===== src/rtl/chrom_eval_sequencer.sv =====
// Chromosome evaluation sequencer: walks NUM_VECTORS input vectors and counts per-output mismatches.
// Optional DONE watchdog enabled by defining CHROM_EVAL_TIMEOUT_EN.
module chrom_eval_sequencer #(
  parameter int NUM_VECTORS    = 16,
  parameter int SETTLE_CYCLES  = 4,
  parameter int TIMEOUT_CYCLES = 1000000
) (
  input  logic         clk_clk,
  input  logic         reset_reset_n,
  input  logic         start_processing_chrom,
  input  logic         done_processing_feedback,
  output logic         ready_to_process,
  output logic         done_processing_chrom,
  output logic         chrom_load,
  output logic [4:0]   seq_index,
  input  logic [3:0]   circuit_out,
  input  logic [127:0] expected_output,
  output logic [127:0] err_sum,
  output logic         timeout_flag
);

  typedef enum logic [2:0] {IDLE, LOAD, APPLY, SAMPLE, DONE, RELEASE} state_e;

  state_e           state_q, state_d;
  logic [7:0]       cnt_q, cnt_d;
  logic [4:0]       idx_q, idx_d;
  logic [3:0][31:0] err_q, err_d;
  logic [3:0]       exp_nib;
  logic [3:0]       miss;

  // {idx,2'b00} keeps the full 7-bit bit offset (idx*4 would overflow 5 bits)
  assign exp_nib = expected_output[{idx_q, 2'b00} +: 4];
  assign miss    = circuit_out ^ exp_nib;

`ifdef CHROM_EVAL_TIMEOUT_EN
  logic [31:0] wd_q;
  logic        wd_expire;
  logic        tflag_q;
  logic        set_tf, clr_tf;

  assign wd_expire = (state_q == DONE) && (wd_q == 32'(TIMEOUT_CYCLES - 1));

  always_ff @(posedge clk_clk or negedge reset_reset_n) begin
    if (!reset_reset_n) begin
      wd_q    <= '0;
      tflag_q <= 1'b0;
    end else begin
      wd_q <= (state_q == DONE) ? wd_q + 32'd1 : '0;
      if (set_tf)      tflag_q <= 1'b1;
      else if (clr_tf) tflag_q <= 1'b0;
    end
  end

  assign timeout_flag = tflag_q;
`else
  assign timeout_flag = 1'b0;
`endif

  always_ff @(posedge clk_clk or negedge reset_reset_n) begin
    if (!reset_reset_n) begin
      state_q <= IDLE;
      cnt_q   <= '0;
      idx_q   <= '0;
      err_q   <= '0;
    end else begin
      state_q <= state_d;
      cnt_q   <= cnt_d;
      idx_q   <= idx_d;
      err_q   <= err_d;
    end
  end

  always_comb begin
    state_d = state_q;
    cnt_d   = cnt_q;
    idx_d   = idx_q;
    err_d   = err_q;
`ifdef CHROM_EVAL_TIMEOUT_EN
    set_tf  = 1'b0;
    clr_tf  = 1'b0;
`endif
    case (state_q)
      IDLE: begin
        // a start seen while feedback is still high belongs to the previous handshake
        if (start_processing_chrom && !done_processing_feedback) begin
          state_d = LOAD;
          cnt_d   = '0;
          idx_d   = '0;
          err_d   = '0;
`ifdef CHROM_EVAL_TIMEOUT_EN
          clr_tf  = 1'b1;
`endif
        end
      end
      LOAD: begin
        state_d = start_processing_chrom ? APPLY : IDLE;
      end
      APPLY: begin
        if (!start_processing_chrom) begin
          state_d = IDLE;
        end else if (cnt_q == 8'(SETTLE_CYCLES - 1)) begin
          cnt_d   = '0;
          state_d = SAMPLE;
        end else begin
          cnt_d = cnt_q + 8'd1;
        end
      end
      SAMPLE: begin
        if (!start_processing_chrom) begin
          state_d = IDLE;
        end else begin
          for (int i = 0; i < 4; i++) begin
            if (miss[i] && (err_q[i] != 32'hFFFF_FFFF)) err_d[i] = err_q[i] + 32'd1;
          end
          if (idx_q == 5'(NUM_VECTORS - 1)) begin
            state_d = DONE;
          end else begin
            idx_d   = idx_q + 5'd1;
            state_d = APPLY;
          end
        end
      end
      DONE: begin
        if (done_processing_feedback) begin
          state_d = RELEASE;
`ifdef CHROM_EVAL_TIMEOUT_EN
        end else if (wd_expire) begin
          state_d = IDLE;
          set_tf  = 1'b1;
`endif
        end
      end
      RELEASE: begin
        if (!start_processing_chrom && !done_processing_feedback) state_d = IDLE;
      end
      default: state_d = IDLE;
    endcase
  end

  assign ready_to_process      = (state_q == IDLE);
  assign done_processing_chrom = (state_q == DONE);
  assign chrom_load            = (state_q == LOAD);
  assign seq_index             = idx_q;
  assign err_sum               = err_q;

endmodule


===== config.mk =====
export PLATFORM = asap7
export DESIGN_NAME = chrom_eval_sequencer
export DESIGN_NICKNAME = d
export VERILOG_FILES = /design/src/rtl/chrom_eval_sequencer.sv
export SDC_FILE = /design/constraint.sdc
export NUM_CORES = 1
export LEC_CHECK = 0
export BUFFER_PORTS_ARGS = -buffer_cell BUFx2_ASAP7_75t_R
export CAP_MARGIN = 20
export CORE_MARGIN = 1
export CORE_UTILIZATION = 35
export CORNER = BC
export DETAILED_ROUTE_END_ITERATION = 6
export PLACE_DENSITY_LB_ADDON = 0.05
export SLEW_MARGIN = 0
export SYNTH_ARGS = -nofsm -noshare
export SYNTH_HDL_FRONTEND = slang
export SYNTH_SLANG_ARGS = --single-unit

===== constraint.sdc =====
# times in ps, capacitances in fF
create_clock -name clk_clk -period 560 [get_ports clk_clk]
set_clock_uncertainty 5 [all_clocks]
set_input_delay 28 -clock clk_clk [delete_from_list [all_inputs] [get_ports clk_clk]]
set_output_delay 28 -clock clk_clk [all_outputs]
set_load 1 [all_outputs]

===== asap7_excerpts/config.mk =====
# From asap7/config.mk (excerpt)
# The design's config.mk overrides what is set with ?=.
export DONT_USE_CELLS          = *x1p*_ASAP7* *xp*_ASAP7*
export DONT_USE_CELLS          += SDF* ICG*
export IO_PLACER_H             ?= M4
export IO_PLACER_V             ?= M5
export PLACE_DENSITY ?= 0.60
export MIN_ROUTING_LAYER       ?= M2
export MIN_CLK_ROUTING_LAYER   ?= M4
export MAX_ROUTING_LAYER       ?= M7

===== asap7_excerpts/tech.lef =====
# From asap7/lef/asap7_tech_1x_201209.lef (excerpt)
LAYER M2
  TYPE ROUTING ;
  DIRECTION HORIZONTAL ;
  WIDTH 0.018 ;
  PITCH 0.045 0.036 ;
END M2
LAYER M3
  TYPE ROUTING ;
  DIRECTION VERTICAL ;
  PITCH 0.036 ;
  WIDTH 0.018 ;
END M3
LAYER M4
  TYPE ROUTING ;
  DIRECTION HORIZONTAL ;
  PITCH 0.048 ;
  WIDTH 0.024 ;
END M4
LAYER M5
  TYPE ROUTING ;
  DIRECTION VERTICAL ;
  PITCH 0.048 ;
  WIDTH 0.024 ;
END M5
LAYER M6
  TYPE ROUTING ;
  DIRECTION HORIZONTAL ;
  PITCH 0.064 ;
  WIDTH 0.032 ;
END M6
LAYER M7
  TYPE ROUTING ;
  DIRECTION VERTICAL ;
  PITCH 0.064 ;
  WIDTH 0.032 ;
  TYPE ROUTING ;
  DIRECTION VERTICAL ;
END M7
# From asap7/lef/asap7sc7p5t_28_R_1x_220121a.lef (excerpt)
SITE asap7sc7p5t
  CLASS CORE ;
  SIZE 0.054 BY 0.270 ;
END asap7sc7p5t

===== asap7_excerpts/setRC.tcl =====
# From asap7/setRC.tcl (excerpt)
# kohm/um and fF/um, for estimates until the routed wires are extracted.
set_layer_rc -layer M2 -resistance 4.62311E-02 -capacitance 1.84542E-01
set_layer_rc -layer M3 -resistance 3.63251E-02 -capacitance 1.53955E-01
set_layer_rc -layer M4 -resistance 2.03083E-02 -capacitance 1.89434E-01
set_layer_rc -layer M5 -resistance 1.93005E-02 -capacitance 1.71593E-01
set_layer_rc -layer M6 -resistance 1.18619E-02 -capacitance 1.76146E-01
set_layer_rc -layer M7 -resistance 1.25311E-02 -capacitance 1.47030E-01
set_wire_rc -signal -resistance 3.23151E-02 -capacitance 1.73323E-01
set_wire_rc -clock -resistance 5.13971E-02 -capacitance 1.44549E-01

===== asap7_excerpts/cells.lib =====
/* Parts of the Liberty data used for synthesis and timing (excerpt, values as in the source).
   Cells: for some kinds of gate, the type with the most instances after synthesis of the first run.
   Some cells of the worst setup path after synthesis of the first run are included. Some of that
   path's arcs have their delay table, with only the index points near the path's slews and loads.
   Where several tables fit an arc's edges, the slowest sets its delay; tables that set no delay on
   this path are left out. Further tables are examples, with their first few index points only. All
   files have the units and conditions of the first. Everything else is left out. */
/* asap7/lib/NLDM/asap7sc7p5t_AO_RVT_FF_nldm_211120.lib.gz */
library (asap7sc7p5t_AO_RVT_FF_nldm_211120) {
  delay_model : table_lookup;
  capacitive_load_unit (1,ff);
  leakage_power_unit : "1pW";
  time_unit : "1ps";
  voltage_unit : "1V";
  input_threshold_pct_fall : 50;
  input_threshold_pct_rise : 50;
  nom_temperature : 0;
  nom_voltage : 0.77;
  output_threshold_pct_fall : 50;
  output_threshold_pct_rise : 50;
  slew_lower_threshold_pct_fall : 10;
  slew_lower_threshold_pct_rise : 10;
  slew_upper_threshold_pct_fall : 90;
  slew_upper_threshold_pct_rise : 90;
  operating_conditions (PVT_0P77V_0C) {
    process : 1;
    temperature : 0;
    voltage : 0.77;
  }
  lu_table_template (delay_template_7x7_x1) {
    variable_1 : input_net_transition;
    variable_2 : total_output_net_capacitance;
  }
  cell (AO21x1_ASAP7_75t_R) {
    area : 0.08748;
    leakage_power () {
      value : 82.0151;
    }
    pin (Y) {
      direction : output;
      function : "(A1 * A2) + (B)";
    }
    pin (A1) {
      direction : input;
      capacitance : 0.620008;
    }
    pin (A2) {
      direction : input;
      capacitance : 0.634173;
    }
    pin (B) {
      direction : input;
      capacitance : 0.634463;
    }
  }
  cell (AOI211x1_ASAP7_75t_R) {
    area : 0.17496;
    pin (Y) {
      direction : output;
      function : "(!A1 * !B * !C) + (!A2 * !B * !C)";
      timing () {
        related_pin : "B";
        timing_sense : negative_unate;
        timing_type : combinational;
        when : "(!A1 * A2 * !C)";
        cell_rise (delay_template_7x7_x1) {
          index_1 ("10, 20");
          index_2 ("0.72, 1.44, 2.88");
          values ( \
            "10.4852, 13.2972, 18.8207", \
            "12.3582, 15.5187, 21.1629" \
          );
        }
      }
    }
    pin (A1) {
      direction : input;
      capacitance : 0.91577;
    }
    pin (A2) {
      direction : input;
      capacitance : 0.997;
    }
    pin (B) {
      direction : input;
      capacitance : 0.975073;
    }
    pin (C) {
      direction : input;
      capacitance : 1.05968;
    }
  }
}
/* asap7/lib/NLDM/asap7sc7p5t_INVBUF_RVT_FF_nldm_220122.lib.gz */
library (asap7sc7p5t_INVBUF_RVT_FF_nldm_211120) {
  lu_table_template (delay_template_7x7_x1) {
    variable_1 : input_net_transition;
    variable_2 : total_output_net_capacitance;
  }
  cell (BUFx12f_ASAP7_75t_R) {
    area : 0.26244;
    pin (Y) {
      direction : output;
      function : "A";
      timing () {
        related_pin : "A";
        timing_sense : positive_unate;
        timing_type : combinational;
        cell_fall (delay_template_7x7_x1) {
          index_1 ("5, 10, 20, 40");
          index_2 ("5.76, 11.52, 23.04");
          values ( \
            "12.252, 13.9989, 16.9135", \
            "13.8548, 15.603, 18.5397", \
            "16.8647, 18.6264, 21.5805", \
            "21.2243, 23.0763, 26.1282" \
          );
        }
      }
    }
    pin (A) {
      direction : input;
      capacitance : 2.60175;
    }
  }
  cell (INVx1_ASAP7_75t_R) {
    area : 0.04374;
    leakage_power () {
      value : 32.6162;
    }
    pin (Y) {
      direction : output;
      function : "!A";
    }
    pin (A) {
      direction : input;
      capacitance : 0.683716;
    }
  }
}
/* asap7/lib/NLDM/asap7sc7p5t_OA_RVT_FF_nldm_211120.lib.gz */
library (asap7sc7p5t_OA_RVT_FF_nldm_211120) {
  lu_table_template (delay_template_7x7_x1) {
    variable_1 : input_net_transition;
    variable_2 : total_output_net_capacitance;
  }
  cell (OA21x2_ASAP7_75t_R) {
    area : 0.10206;
    pin (Y) {
      direction : output;
      function : "(A1 * B) + (A2 * B)";
      timing () {
        related_pin : "A1";
        timing_sense : positive_unate;
        timing_type : combinational;
        cell_fall (delay_template_7x7_x1) {
          index_1 ("20, 40");
          index_2 ("1.44, 2.88");
          values ( \
            "20.2547, 22.7275", \
            "23.7309, 26.284" \
          );
        }
      }
    }
    pin (A1) {
      direction : input;
      capacitance : 0.618357;
    }
    pin (A2) {
      direction : input;
      capacitance : 0.64849;
    }
    pin (B) {
      direction : input;
      capacitance : 0.636321;
    }
  }
}
/* asap7/lib/NLDM/asap7sc7p5t_SIMPLE_RVT_FF_nldm_211120.lib.gz */
library (asap7sc7p5t_SIMPLE_RVT_FF_nldm_250407) {
  lu_table_template (delay_template_7x7) {
    variable_1 : input_net_transition;
    variable_2 : total_output_net_capacitance;
  }
  cell (OR3x2_ASAP7_75t_R) {
    area : 0.10206;
    pin (Y) {
      direction : output;
      function : "(A) + (B) + (C)";
      timing () {
        related_pin : "C";
        timing_sense : positive_unate;
        timing_type : combinational;
        cell_fall (delay_template_7x7) {
          index_1 ("20, 40, 80");
          index_2 ("2.88, 5.76");
          values ( \
            "29.9376, 34.6591", \
            "32.9546, 37.7433", \
            "37.6557, 42.5685" \
          );
        }
      }
    }
    pin (A) {
      direction : input;
      capacitance : 0.654571;
    }
    pin (B) {
      direction : input;
      capacitance : 0.613134;
    }
    pin (C) {
      direction : input;
      capacitance : 0.643408;
    }
  }
}
/* asap7/lib/NLDM/asap7sc7p5t_SEQ_RVT_FF_nldm_220123.lib */
library (asap7sc7p5t_SEQ_RVT_FF_nldm_220123) {
  power_lut_template (passive_power_template_7x1) {
    variable_1 : input_transition_time;
  }
  cell (DFFASRHQNx1_ASAP7_75t_R) {
    area : 0.37908;
    leakage_power () {
      value : 190.671;
    }
    pin (QN) {
      direction : output;
      function : "IQN";
    }
    pin (CLK) {
      direction : input;
      capacitance : 0.503152;
      internal_power () {
        when : "(!D * !RESETN * !SETN * !QN)";
        rise_power (passive_power_template_7x1) {
          index_1 ("5, 10, 20");
          values ( \
            "0.3345, 0.32966, 0.324972" \
          );
        }
      }
    }
    pin (D) {
      direction : input;
      capacitance : 0.623429;
    }
    pin (RESETN) {
      direction : input;
      capacitance : 0.802909;
    }
    pin (SETN) {
      direction : input;
      capacitance : 1.16446;
    }
    ff (IQN,IQNN) {
      clear : "!SETN";
      clocked_on : "CLK";
      next_state : "!D";
      preset : "!RESETN";
    }
  }
}

; ---- Yosys cells after proc, flatten, opt, wreduce, memory -nomap -nowiden
; Cells that the tools add are included.
[word_totals]
input_bits = 136
wordCells = 79
output_inout_bits = 137
reg_bits = 144
[classes]
reduce_logical = 18
n_eq_ne = 22
n_bitwise = 1
shifts = 1
n_addsub = 6
muxes = 24
[op_table]
columns = cell, count
row1 = two-way mux 128 bit, 2
row2 = case mux 128 bit (2 select lines), 1
row3 = adder 32 x 1 -> 32 bit (second input constant), 4
row4 = two-way mux 32 bit, 4
row5 = inequality test 32 bit (second input constant), 4
row6 = variable part select 128 x 8 -> 4 bit, 1
row7 = two-way mux 8 bit, 3
row8 = AND reduction 4 bit, 6
row9 = two-way mux 3 bit, 7
row10 = inequality test 2 bit (second input constant), 9
row11 = case mux 3 bit (6 select lines), 1
row12 = case mux 8 bit (2 select lines), 1
row13 = two-way mux 5 bit, 3
row14 = case mux 5 bit (2 select lines), 1
row15 = adder 8 x 1 -> 8 bit (second input constant), 1
row16 = equality test 8 x 2 -> 1 bit (second input constant), 1
row17 = equality test 3 x 2 -> 1 bit (second input constant), 2
row18 = equality test 3 bit (second input constant), 2
row19 = logical AND 1 bit, 6
row20 = adder 5 x 1 -> 5 bit (second input constant), 1
row21 = equality test 5 x 4 -> 1 bit (second input constant), 1
row22 = nonzero test 2 bit, 2
row23 = XOR 4 bit, 1
row24 = equality test 3 x 1 -> 1 bit (second input constant), 1
row25 = 6 further kinds, 7

; ---- Depth between registers and ports, before layout
; Gate-level depths: netlist of the first run.
[depth]
depth_word = 6
ltp_mapped = 13

; ---- Least setup slack after synthesis of the first run
; No wires, ideal clock.
[synth_path]
path_type = flip-flop to flip-flop
startpoint = reg err_q (netlist bit err_sum[35])
endpoint = reg err_q (netlist bit err_sum[59])
period_less_slack_ps = 358.0
path_stages_with_launch = 12
setup_time_ps = 15.4
arrival_ps = 337.6
path_slack_ps = 202.0
path_buffers = 2
cell_sequence = DFFASRHQNx1 > OR5x1 > OR4x2 > OR3x2 > OR4x1 > OR4x2 > OA21x2 > AO21x1 > BUFx6f > BUFx12f > OA21x2 > AOI211x1
[synth_between]
elab_chain_cells = 4
elab_cells_between_ends = 8
classes_between = 1 x add/sub / 2 x eq/ne / 3 x mux / 2 x reduce/logical
[synth_lines]
columns = element, line
row1 = start: declaration, 27  ; logic [3:0][31:0] err_q, err_d;
row2 = start signal: assignment, 69  ; err_q <= err_d;
row3 = adder 32 x 1 -> 32 bit or inequality test 32 bit (tied branches), 113  ; if (miss[i] && (err_q[i] != 32'hFFFF_FFFF)) err_d[i] = err_q[i] + 32'd1;
row4 = two-way mux 32 bit or logical AND 1 bit (tied branches), 113
row5 = two-way mux 128 bit or inequality test 2 bit (tied branches), n/a
row6 = case mux 128 bit (2 select lines) or AND reduction 4 bit (tied branches), n/a
; Parallel ways exist; a longest one is shown, timed or not. The select of a mux whose other input is x is not followed.
; A chain may end at the register's enable or synchronous reset.

; ---- Worst setup path in the final report of the first run
[layout_path]
startpoint = reg err_q (netlist bit err_sum[96])
endpoint = reg err_q (netlist bit err_sum[109])
; The elaborated chain is that of the path after synthesis.

; ---- Use of the excerpt's cells after synthesis of the first run
[synth_cell_usage]
columns = cell_type, count, total_area_um2
row1 = INVx1, 208, 9.098
row2 = DFFASRHQNx1, 144, 54.588
row3 = AO21x1, 120, 10.498
row4 = OA21x2, 45, 4.593
row5 = AOI211x1, 5, 0.875
row6 = BUFx12f, 1, 0.262
row7 = OR3x2, 1, 0.102
row8 = other types (34), 795, 77.551
row9 = total, 1319, 157.566

; ---- Cell delays on the worst setup path before layout of the first run
; No wires, ideal clock.
[synth_launch]
path_type = flip-flop to flip-flop
launch_clk_at_ps = 0.0
[synth_path_arcs]
columns = cell_type, pins, edges, input_slew_ps, output_load_fF, arc_delay_ps, t_out_ps
row1 = DFFASRHQNx1, CLK -> QN, rise -> fall, 0.0, 2.95, 45.5, 45.5
row2 = OR5x1, D -> Y, fall -> fall, 27.2, 3.39, 44.5, 89.9
row3 = OR4x2, D -> Y, fall -> fall, 25.2, 4.66, 41.1, 131.0
row4 = OR3x2, C -> Y, fall -> fall, 20.6, 4.08, 32.0, 163.0
row5 = OR4x1, D -> Y, fall -> fall, 17.3, 3.99, 38.0, 201.0
row6 = OR4x2, C -> Y, fall -> fall, 26.2, 4.67, 41.4, 242.3
row7 = OA21x2, A1 -> Y, fall -> fall, 20.6, 1.72, 20.8, 263.2
row8 = AO21x1, A2 -> Y, fall -> fall, 9.0, 1.33, 16.4, 279.6
row9 = BUFx6f, A -> Y, fall -> fall, 10.2, 10.40, 17.3, 296.9
row10 = BUFx12f, A -> Y, fall -> fall, 12.2, 9.38, 15.6, 312.5
row11 = OA21x2, B -> Y, fall -> fall, 8.4, 2.31, 14.9, 327.4
row12 = AOI211x1, B -> Y, fall -> rise, 10.4, 0.62, 10.2, 337.6
[synth_path_end]
arrival_ps = 337.6
required_ps = 539.6
path_slack_ps = 202.0

==> results of run 1 <==
-- cell type report --
| class | count | area [um2] |
|---|---|---|
| fillers | 2500 | 256 |
| multi-input cells | 881 | 87.3 |
| flip-flops and latches | 144 | 54.6 |
| repair buffers | 293 | 21.8 |
| inverters | 208 | 9.10 |
| tie cells | 145 | 6.34 |
| clock buffers | 23 | 4.59 |
| well taps | 156 | 4.55 |
| clock inverters | 9 | 1.02 |
-- through the flow --
step / instances / area (um2) / utilization / total power, mW / hold slack, ps
2_1_floorplan: 1462 / 164 / - / 0.631 / 6.10
3_3_place_gp: 1817 / 183 / 0.410 / 0.695 / 34.1
3_5_place_dp: 1818 / 183 / 0.411 / 0.698 / 34.1
4_1_cts: 1858 / 189 / 0.425 / 1.12 / 0.194
5_1_grt: 1859 / 189 / 0.425 / 1.15 / 5.80
6_report: 1859 / 189 / 0.425 / 1.10 / 10.4
-- per-layer routing --
layer  share of wire  track usage  up-vias
M7                 0            0        -
M6                 0            0        0
M5             0.056       0.0400        0
M4             0.084       0.0350      202
M3              0.46        0.190      774
M2              0.40        0.236     7707
M1                 -            -     5207
-- registers in the layout (all words and copies together), names as in the netlist --
signal and count:
cnt_q 8, seq_index 5, err_sum 128, state_q 3
-- report_power, final --
group,internal (mW),total (mW),switching [mW]
Clock,0.239,0.412,0.173
Combinational,0.174,0.443,0.269
Sequential,0.230,0.250,0.0197
-- worst min-delay path, delay by kind of cell --
family / cells / cell delay, ps
buffers and inverters: 5 / 76
-- cells by family after synthesis --
kind of cell	count (synthesis)
xor+xnor	5
other cells	2
compound gates	343
flops	144
buf+inv	292
simple gates	533
-- worst min path at each step --
stage                                         from                 endpoint  slack, ps  depth (start not counted)
after floorplan                      reset_reset_n     cnt_q[0]$_DFFE_PN0P_          6                          0
after global placement               reset_reset_n  err_sum[46]$_DFFE_PN0P_         34                          1
after detailed placement             reset_reset_n  err_sum[46]$_DFFE_PN0P_         34                          1
after CTS                 done_processing_feedback   state_q[2]$_DFFE_PN0P_        0.2                          4
after global routing        start_processing_chrom     cnt_q[0]$_DFFE_PN0P_          6                          4
final                                reset_reset_n  err_sum[41]$_DFFE_PN0P_         10                          5
-- cell usage in the layout (no fill, tap or decap), types with 14 or more instances in the layout --
cell type      n
AND5x1        15
TIEHIx1      144
NOR2x1        75
BUFx2        279
DFFASRHQNx1  144
NAND2x1       95
OAI21x1       24
OR3x1        103
BUFx10        16
OR5x1         14
AND2x2        58
OA211x2       73
AO21x1       119
OR4x1         47
AND4x1        42
AND3x1        50
INVx1        208
OR2x2         25
OA21x2        45
AO32x1        22
AOI21x1       22
==> flow_metrics.py, run 1 <==
metrics = {
    "worst_setup_path": {
        "worstSetupStartpointType": "flip-flop",
        "rrSetupSlack_ps": 117,
        "cp.required_ps": 605,
        "critPathLaunch": "err_sum[96]$_DFFE_PN0P_",
        "cp-end-kind": "flip-flop",
        "rr_startpoint": "err_sum[96]$_DFFE_PN0P_",
        "cp.depth": 8,
        "critPathCapture": "err_sum[109]$_DFFE_PN0P_",
        "crit_type": "flip-flop to flip-flop",
        "cp.buffers_inverters": 0,
        "worst_path_max_delay_cell": "NAND2x1",
        "cp_cell_sequence": "OR5x1, OR5x1, OR4x1, OR4x1, OR5x1, NAND2x1, OA211x2, AO21x1",
        "crit_fanout": 21,
        "r2r_cells": 8,
        "cp_common_cell": "OR5x1",
        "r2r-end": "err_sum[109]$_DFFE_PN0P_",
        "cpPeakStageDelay_ps": 72,
        "cp_top_family": "simple AND/OR/NAND/NOR gates",
        "cp.arrival_ps": 487,
    },
    "logic_synthesis": {
        "yosys_most_used_dff": "DFFASRHQNx1",
        "yosys.cell_count.top_type": "INVx1",
        "synth_cells": 1319,
        "syn_area_um2": 158,
        "synth_top_cell_by_area": "DFFASRHQNx1",
        "avgSynthCellArea_um2": 0.119,
        "ys_ff_latch": 144,
        "synth_area_leaders": "DFFASRHQNx1 (35%), AO21x1 (6.7%), INVx1 (5.8%)",
        "yosys-top-cells-count": "INVx1 (208), DFFASRHQNx1 (144), AO21x1 (120), OR3x1 (103), NAND2x1 (95)",
        "seq_area_frac_synth": 0.346,
        "yosysWarnings": 1,
        "synth_comb_area_leader": "simple AND/OR/NAND/NOR gates",
        "synth_compound_area_frac": 0.237,
        "synthAdderAreaFrac": 0,
        "synth_simple_gate_area_share": 0.312,
        "yosysTopAreaCellShare": 0.346,
        "synthDistinctLibCells": 41,
        "synth_xor_area_frac": 0.00509,
        "synthArstFlopShare": 1.00,
    },
    "routing": {
        "m3_length_um": 2130,
        "wl_m4_um": 387,
        "postRouteAntennaNets": 0,
        "drcViolationCount": 0,
        "routedWlPerCell_um": 2.48,
        "vias": 13900,
        "drt-m2-wl_um": 1830,
        "viasPerCell": 7.47,
        "drt_iter0_markers": 374,
        "routed_wl_um": 4610,
        "drt_pre_antenna_iters": 4,
    },
    "pwr": {
        "p_leak_nw": 102,
        "power.density_nw_per_um2": 5830,
        "ir_drop_mv": 2.70,
    },
    "clock_tree": {
        "cts_tree": "built",
        "cts_hold_buf": 8,
        "clkLatencyLatePin_ps": 66,
        "clk_pin_slew_ps": 12,
        "ctsRootBufferMaster": "BUFx4",
        "cts_resized": 0,
        "clockBufferDepth": 2,
        "cts.sinks": 144,
        "h-tree-depth": 4,
        "postCtsSetupRepairBufs": 0,
        "numCtsBuffers": 17,
    },
    "timing": {
        "slew_headroom": 0.514,
        "layout_setup_ws_ps": 117,
        "drv_slew": 0,
        "setup_viol": 0,
        "fin_crit_ps": 443,
        "fin_crit_sh": 0.790,
        "hold_viol": 0,
        "rsz0062_at_grt": "false",
        "tightest_slew_ps": 155,
        "max_freq_mhz": 2260,
        "tns_ps": 0,
    },
    "die": {
        "die_h_um": 23.2,
        "placementRows": 78,
        "die_x_um": 23.2,
        "start_util": 0.353,
        "design.die.area_um2": 539,
        "io_pins": 273,
        "fp.coreArea_um2": 446,
    },
    "global_routing": {
        "grtUsageTotal": 0.102,
        "grt-ovfl-total": 0,
        "grt_start_max_net_pins": 104,
        "grt_pass1_vias": 12700,
        "grt_pass1_wl_um": 6860,
    },
    "cells_and_area": {
        "final_nets": 1826,
        "area_growth_syn_to_layout_pct": 20.2,
        "diodes": 0,
        "drive_gt1_frac": 0.321,
    },
    "status": {
        "status": "complete, no violations",
    },
    "placed_design": {
        "hpwlAfterDp_um": 3310,
        "io_buffers": 271,
        "dp_worst_setup_slack_ps": 127,
        "gp_congestion": 0.572,
    },
    "job": {
        "drv_cap": 0,
    },
    "worst_hold_path": {
        "hold_class": "input pin to asynchronous set/reset pin",
    },
}
(Power assumes the default switching activity.)
==> run 2, diff against run 1 <==
- clock period: 560 -> 398 ps (I/O delays scaled with it)
==> flow_metrics.py, run 2 (same netlist as run 1, synthesis figures left out) <==
metrics = {
    "routing": {
        "routedWlPerCell_um": 2.48,
        "postRouteAntennaNets": 0,
        "drcViolationCount": 0,
        "vias": 14000,
        "drt_iter0_markers": 324,
        "viasPerCell": 7.47,
        "routed_wl_um": 4650,
        "drt_pre_antenna_iters": 4,
    },
    "cells_and_area": {
        "seq_area_um2": 54.6,
        "fin_area_um2": 191,
        "multi_input_comb_area_um2": 87.3,
        "final_nets": 1847,
        "fillers": 2513,
        "area_growth_syn_to_layout_pct": 21.5,
        "final_util": 0.430,
        "diodes": 0,
        "final_cells": 1880,
        "drive_gt1_frac": 0.329,
        "largest_register_ff_count": 128,
        "final_common_cell": "BUFx2",
        "final_cell_mix": "BUFx2 (282), INVx1 (208), DFFASRHQNx1 (144), TIEHIx1 (144), AO21x1 (119)",
    },
    "placed_design": {
        "io_buffers": 271,
        "gp_congestion": 0.574,
        "dp_cells": 1839,
        "place_area_um2": 185,
        "dp_worst_setup_slack_ps": 26.1,
        "hpwlAfterDp_um": 3370,
    },
    "pwr": {
        "p_total_mw": 1.58,
        "p_clk_frac": 0.370,
        "power.density_nw_per_um2": 8260,
        "combinationalPowerShare": 0.412,
        "p_seq_frac": 0.218,
        "switching_share": 0.409,
        "ir_drop_mv": 3.93,
        "power.net_switching_mw": 0.646,
        "p_leak_nw": 105,
        "intPower_mw": 0.935,
    },
    "die": {
        "io_pins": 273,
        "die_x_um": 23.2,
        "fp.coreArea_um2": 446,
        "placementRows": 78,
        "design.die.area_um2": 539,
        "die_h_um": 23.2,
        "start_util": 0.353,
    },
    "global_routing": {
        "grtUsageTotal": 0.103,
        "grt_pass1_wl_um": 6930,
        "grt-ovfl-total": 0,
        "grt_start_max_net_pins": 55,
        "grt_pass1_vias": 12900,
    },
    "clock_tree": {
        "ctsRootBufferMaster": "BUFx4",
        "clockBufferDepth": 2,
        "cts.sinks": 144,
        "clk_pin_slew_ps": 12,
        "numCtsBuffers": 17,
        "clkLatencyLatePin_ps": 67,
        "h-tree-depth": 4,
        "cts_tree": "built",
        "cts_resized": 0,
    },
    "worst_setup_path": {
        "r2r-end": "err_sum[36]$_DFFE_PN0P_",
        "cp.arrival_ps": 423,
        "worstSetupStartpointType": "flip-flop",
        "cpPeakStageDelay_ps": 51,
        "worst_path_max_delay_cell": "DFFASRHQNx1",
        "cp.required_ps": 447,
        "rr_startpoint": "err_sum[35]$_DFFE_PN0P_",
        "cp-end-kind": "flip-flop",
        "crit_fanout": 9,
        "crit_type": "flip-flop to flip-flop",
        "rrSetupSlack_ps": 23,
        "cp_common_cell": "OR4x2",
        "r2r_cells": 10,
        "cp_cell_sequence": "OR5x1, OR4x2, OR3x2, OR4x1, OR4x2, OA21x2, AO21x1, BUFx3, OAI21x1, AO32x1",
    },
    "status": {
        "status": "complete, no violations",
    },
    "timing": {
        "layout_setup_ws_ps": 23.4,
        "tightest_slew_ps": 183,
        "fin_crit_sh": 0.941,
        "rsz0062_at_grt": "false",
        "whs_ps": 3.50,
        "max_freq_mhz": 2670,
        "tns_ps": 0,
        "drv_slew": 0,
        "fin_crit_ps": 375,
        "hold_viol": 0,
        "slew_headroom": 0.428,
        "setup_viol": 0,
    },
    "job": {
        "drv_cap": 0,
    },
    "worst_hold_path": {
        "hold_class": "input pin to asynchronous set/reset pin",
    },
}
-- run 2: how the worst max path moves through the flow --
stage / depth (start not counted) / to / start / slack, ps
floorplan: 11 / err_sum[59]$_DFFE_PN0P_ / err_sum[35]$_DFFE_PN0P_ / 40
global placement: 10 / err_sum[36]$_DFFE_PN0P_ / err_sum[35]$_DFFE_PN0P_ / 29
detailed placement: 10 / err_sum[36]$_DFFE_PN0P_ / err_sum[35]$_DFFE_PN0P_ / 26
CTS: 10 / err_sum[36]$_DFFE_PN0P_ / err_sum[35]$_DFFE_PN0P_ / 24
global route: 10 / err_sum[53]$_DFFE_PN0P_ / err_sum[35]$_DFFE_PN0P_ / 11
finish: 10 / err_sum[36]$_DFFE_PN0P_ / err_sum[35]$_DFFE_PN0P_ / 23
-- run 2: power by group through the flow --
stage | Sequential (mW) | Combinational (mW) | Clock (mW)
2_1_floorplan | 0.351 | 0.537 | 0
3_3_place_gp | 0.351 | 0.652 | 0
3_5_place_dp | 0.351 | 0.652 | 0
4_1_cts | 0.344 | 0.655 | 0.598
5_1_grt | 0.345 | 0.684 | 0.616
6_report | 0.344 | 0.651 | 0.586
-- run 2: per-layer routing --
metal / wire length (um) / global-route usage / vias up
M7: 0 / 0 / -
M6: 1 / 0 / 0
M3: 2150 / 0.195 / 801
M5: 246 / 0.0356 / 4
M2: 1860 / 0.238 / 7777
M4: 401 / 0.0376 / 205
M1: - / - / 5249
-- run 2: critical path: cells and delay by family, from the launching register on --
kind            cells  cell delay, ps
compound gates      4              88
buf+inv             1              29
flops               1              51
simple gates        5             185
-- run 2: cell type report --
cell class              count  area share
multi-input cells         881       0.456
flip-flops and latches    144       0.285
repair buffers            314       0.125
inverters                 208      0.0475
tie cells                 145      0.0331
clock buffers              27      0.0260
well taps                 156      0.0238
clock inverters             5     0.00350
-- run 2: repair_timing --
action	CTS	global route
setup buffers	0	0
hold endpoints to repair	56	0
hold buffers	9	0
endpoints found under the setup margin	0	0
==> run 3, diff against run 2 <==
- PLACE_DENSITY: not set -> 0.65
- PLACE_DENSITY_LB_ADDON: 0.05 -> not set
==> flow_metrics.py, run 3 (same netlist as run 1, synthesis figures left out) <==
metrics = {
    "cells_and_area": {
        "final_nets": 1846,
        "diodes": 0,
        "area_growth_syn_to_layout_pct": 21.0,
        "fillers": 2327,
        "largest_register_ff_count": 128,
        "final_util": 0.428,
        "fin_area_um2": 191,
        "seq_area_um2": 54.6,
        "drive_gt1_frac": 0.328,
        "final_cell_mix": "BUFx2 (282), INVx1 (208), DFFASRHQNx1 (144), TIEHIx1 (144), AO21x1 (119)",
        "final_common_cell": "BUFx2",
        "multi_input_comb_area_um2": 87.3,
    },
    "worst_setup_path": {
        "cpPeakStageDelay_ps": 62,
        "critPathLaunch": "seq_index[0]$_DFFE_PN0P_",
        "cp_cell_sequence": "BUFx24, AND2x2, AO21x1, AO21x1, OAI22x1, OA211x2, NOR3x1, OAI21x1, OA211x2, AO21x1",
        "r2r-end": "err_sum[78]$_DFFE_PN0P_",
        "rr_startpoint": "seq_index[0]$_DFFE_PN0P_",
        "worstSetupStartpointType": "flip-flop",
        "cp_common_cell": "AO21x1",
        "cp.required_ps": 441,
        "cp.buffers_inverters": 1,
        "cp-end-kind": "flip-flop",
        "rrSetupSlack_ps": -2,
        "worst_path_max_delay_cell": "OAI21x1",
        "cp.arrival_ps": 444,
        "crit_fanout": 103,
        "cp_top_family": "compound AO/OA/AOI/OAI gates",
        "crit_type": "flip-flop to flip-flop",
        "r2r_cells": 10,
    },
    "routing": {
        "viasPerCell": 7.43,
        "routedWlPerCell_um": 2.34,
        "routed_wl_um": 4400,
        "drcViolationCount": 0,
        "drt_pre_antenna_iters": 4,
        "vias": 14000,
        "drt_iter0_markers": 340,
        "postRouteAntennaNets": 0,
    },
    "timing": {
        "fin_crit_ps": 400,
        "max_freq_mhz": 2500,
        "whs_ps": 7.07,
        "fin_crit_sh": 1.01,
        "tightest_slew_ps": 192,
        "drv_slew": 0,
        "layout_setup_ws_ps": -2.43,
        "hold_viol": 0,
        "rsz0062_at_grt": "false",
        "slew_headroom": 0.400,
        "setup_viol": 3,
    },
    "die": {
        "io_pins": 273,
        "fp.coreArea_um2": 446,
        "placementRows": 78,
        "die_h_um": 23.2,
        "start_util": 0.353,
        "design.die.area_um2": 539,
        "die_x_um": 23.2,
    },
    "clock_tree": {
        "clk_pin_slew_ps": 13,
        "numCtsBuffers": 17,
        "clockBufferDepth": 2,
        "h-tree-depth": 4,
        "ctsRootBufferMaster": "BUFx4",
        "clkLatencyLatePin_ps": 65,
        "cts.sinks": 144,
        "cts_tree": "built",
    },
    "placed_design": {
        "io_buffers": 271,
        "gp_congestion": 0.564,
        "hpwlAfterDp_um": 3250,
        "place_area_um2": 185,
    },
    "pwr": {
        "p_leak_nw": 105,
        "power.density_nw_per_um2": 8020,
        "ir_drop_mv": 2.93,
        "p_total_mw": 1.53,
    },
    "global_routing": {
        "grt_start_max_net_pins": 104,
        "grt_pass1_vias": 12700,
        "grtUsageTotal": 0.0975,
        "grt_pass1_wl_um": 6720,
        "grt-ovfl-total": 0,
    },
    "job": {
        "drv_cap": 0,
    },
    "status": {
        "violations": "negative setup slack",
        "status": "complete, but fails checks",
    },
    "worst_hold_path": {
        "hold_class": "input pin to asynchronous set/reset pin",
    },
}
run 3: cell types whose count changed in the layout (fill, tap and decap cells not counted):
| cell | previous run | this run |
|---|---|---|
| BUFx12 | 3 | 1 |
| BUFx4 | 1 | 2 |
| INVx5 | 1 | 9 |
| INVx3 | 1 | 2 |
| CKINVDCx5p33 | 1 | 0 |
| BUFx24 | 0 | 1 |
| BUFx8 | 4 | 0 |
| BUFx6f | 9 | 4 |
run 3: layer usage:
layer | up-vias | part of all wire | routed length (um) | global-route usage
M3 | 919 | 0.49 | 2150 | 0.194
M4 | 143 | 0.13 | 555 | 0.0453
M6 | 0 | 0 | 0 | 0
M2 | 7661 | 0.36 | 1580 | 0.215
M1 | 5247 | - | - | -
M5 | 0 | 0.028 | 122 | 0.0227
M7 | - | 0 | 0 | 0
run 3: metrics by stage:
| stage | setup slack (ps) | cells | TNS [ps] |
|---|---|---|---|
| 3_3_place_gp | 17.9 | 1835 | 0 |
| 3_5_place_dp | 15.1 | 1835 | 0 |
| 2_1_floorplan | 40.0 | 1462 | 0 |
| 6_report | -2.43 | 1879 | -5.56 |
| 5_1_grt | 0.349 | 1879 | 0 |
| 4_1_cts | 9.54 | 1878 | 0 |
run 3: worst max-delay path by stage:
stage                     slack, ps                       to  cells past startpoint
final                            -2  err_sum[78]$_DFFE_PN0P_                     10
after detailed placement         15  err_sum[62]$_DFFE_PN0P_                     10
after floorplan                  40  err_sum[59]$_DFFE_PN0P_                     11
after global routing            0.3  err_sum[42]$_DFFE_PN0P_                     11
after CTS                        10  err_sum[62]$_DFFE_PN0P_                     10
after global placement           18  err_sum[62]$_DFFE_PN0P_                     10
run 3: worst min-delay path: stages:
cell and delay (ps):
BUFx2 10, BUFx2 11, BUFx2 11, BUFx3 13, BUFx2 34
run 3: final cells by class:
type	count	area share
multi-input cells	881	0.458
flip-flops and latches	144	0.286
repair buffers	313	0.125
inverters	208	0.0477
tie cells	145	0.0333
well taps	156	0.0239
clock buffers	19	0.0193
clock inverters	13	0.00650
run 3: what timing repair did:
action	4_1_cts	5_1_grt
setup buffers	0	1
resized for setup	0	1
hold buffers	11	0
hold endpoints to repair	52	0
setup endpoints to repair	0	6
run 3: where the power goes:
| group | switching [mW] | internal, mW | leakage, nW |
|---|---|---|---|
| Clock | 0.252 | 0.280 | 4.44 |
| Sequential | 0.0205 | 0.324 | 14.4 |
| Combinational | 0.389 | 0.264 | 86.0 |
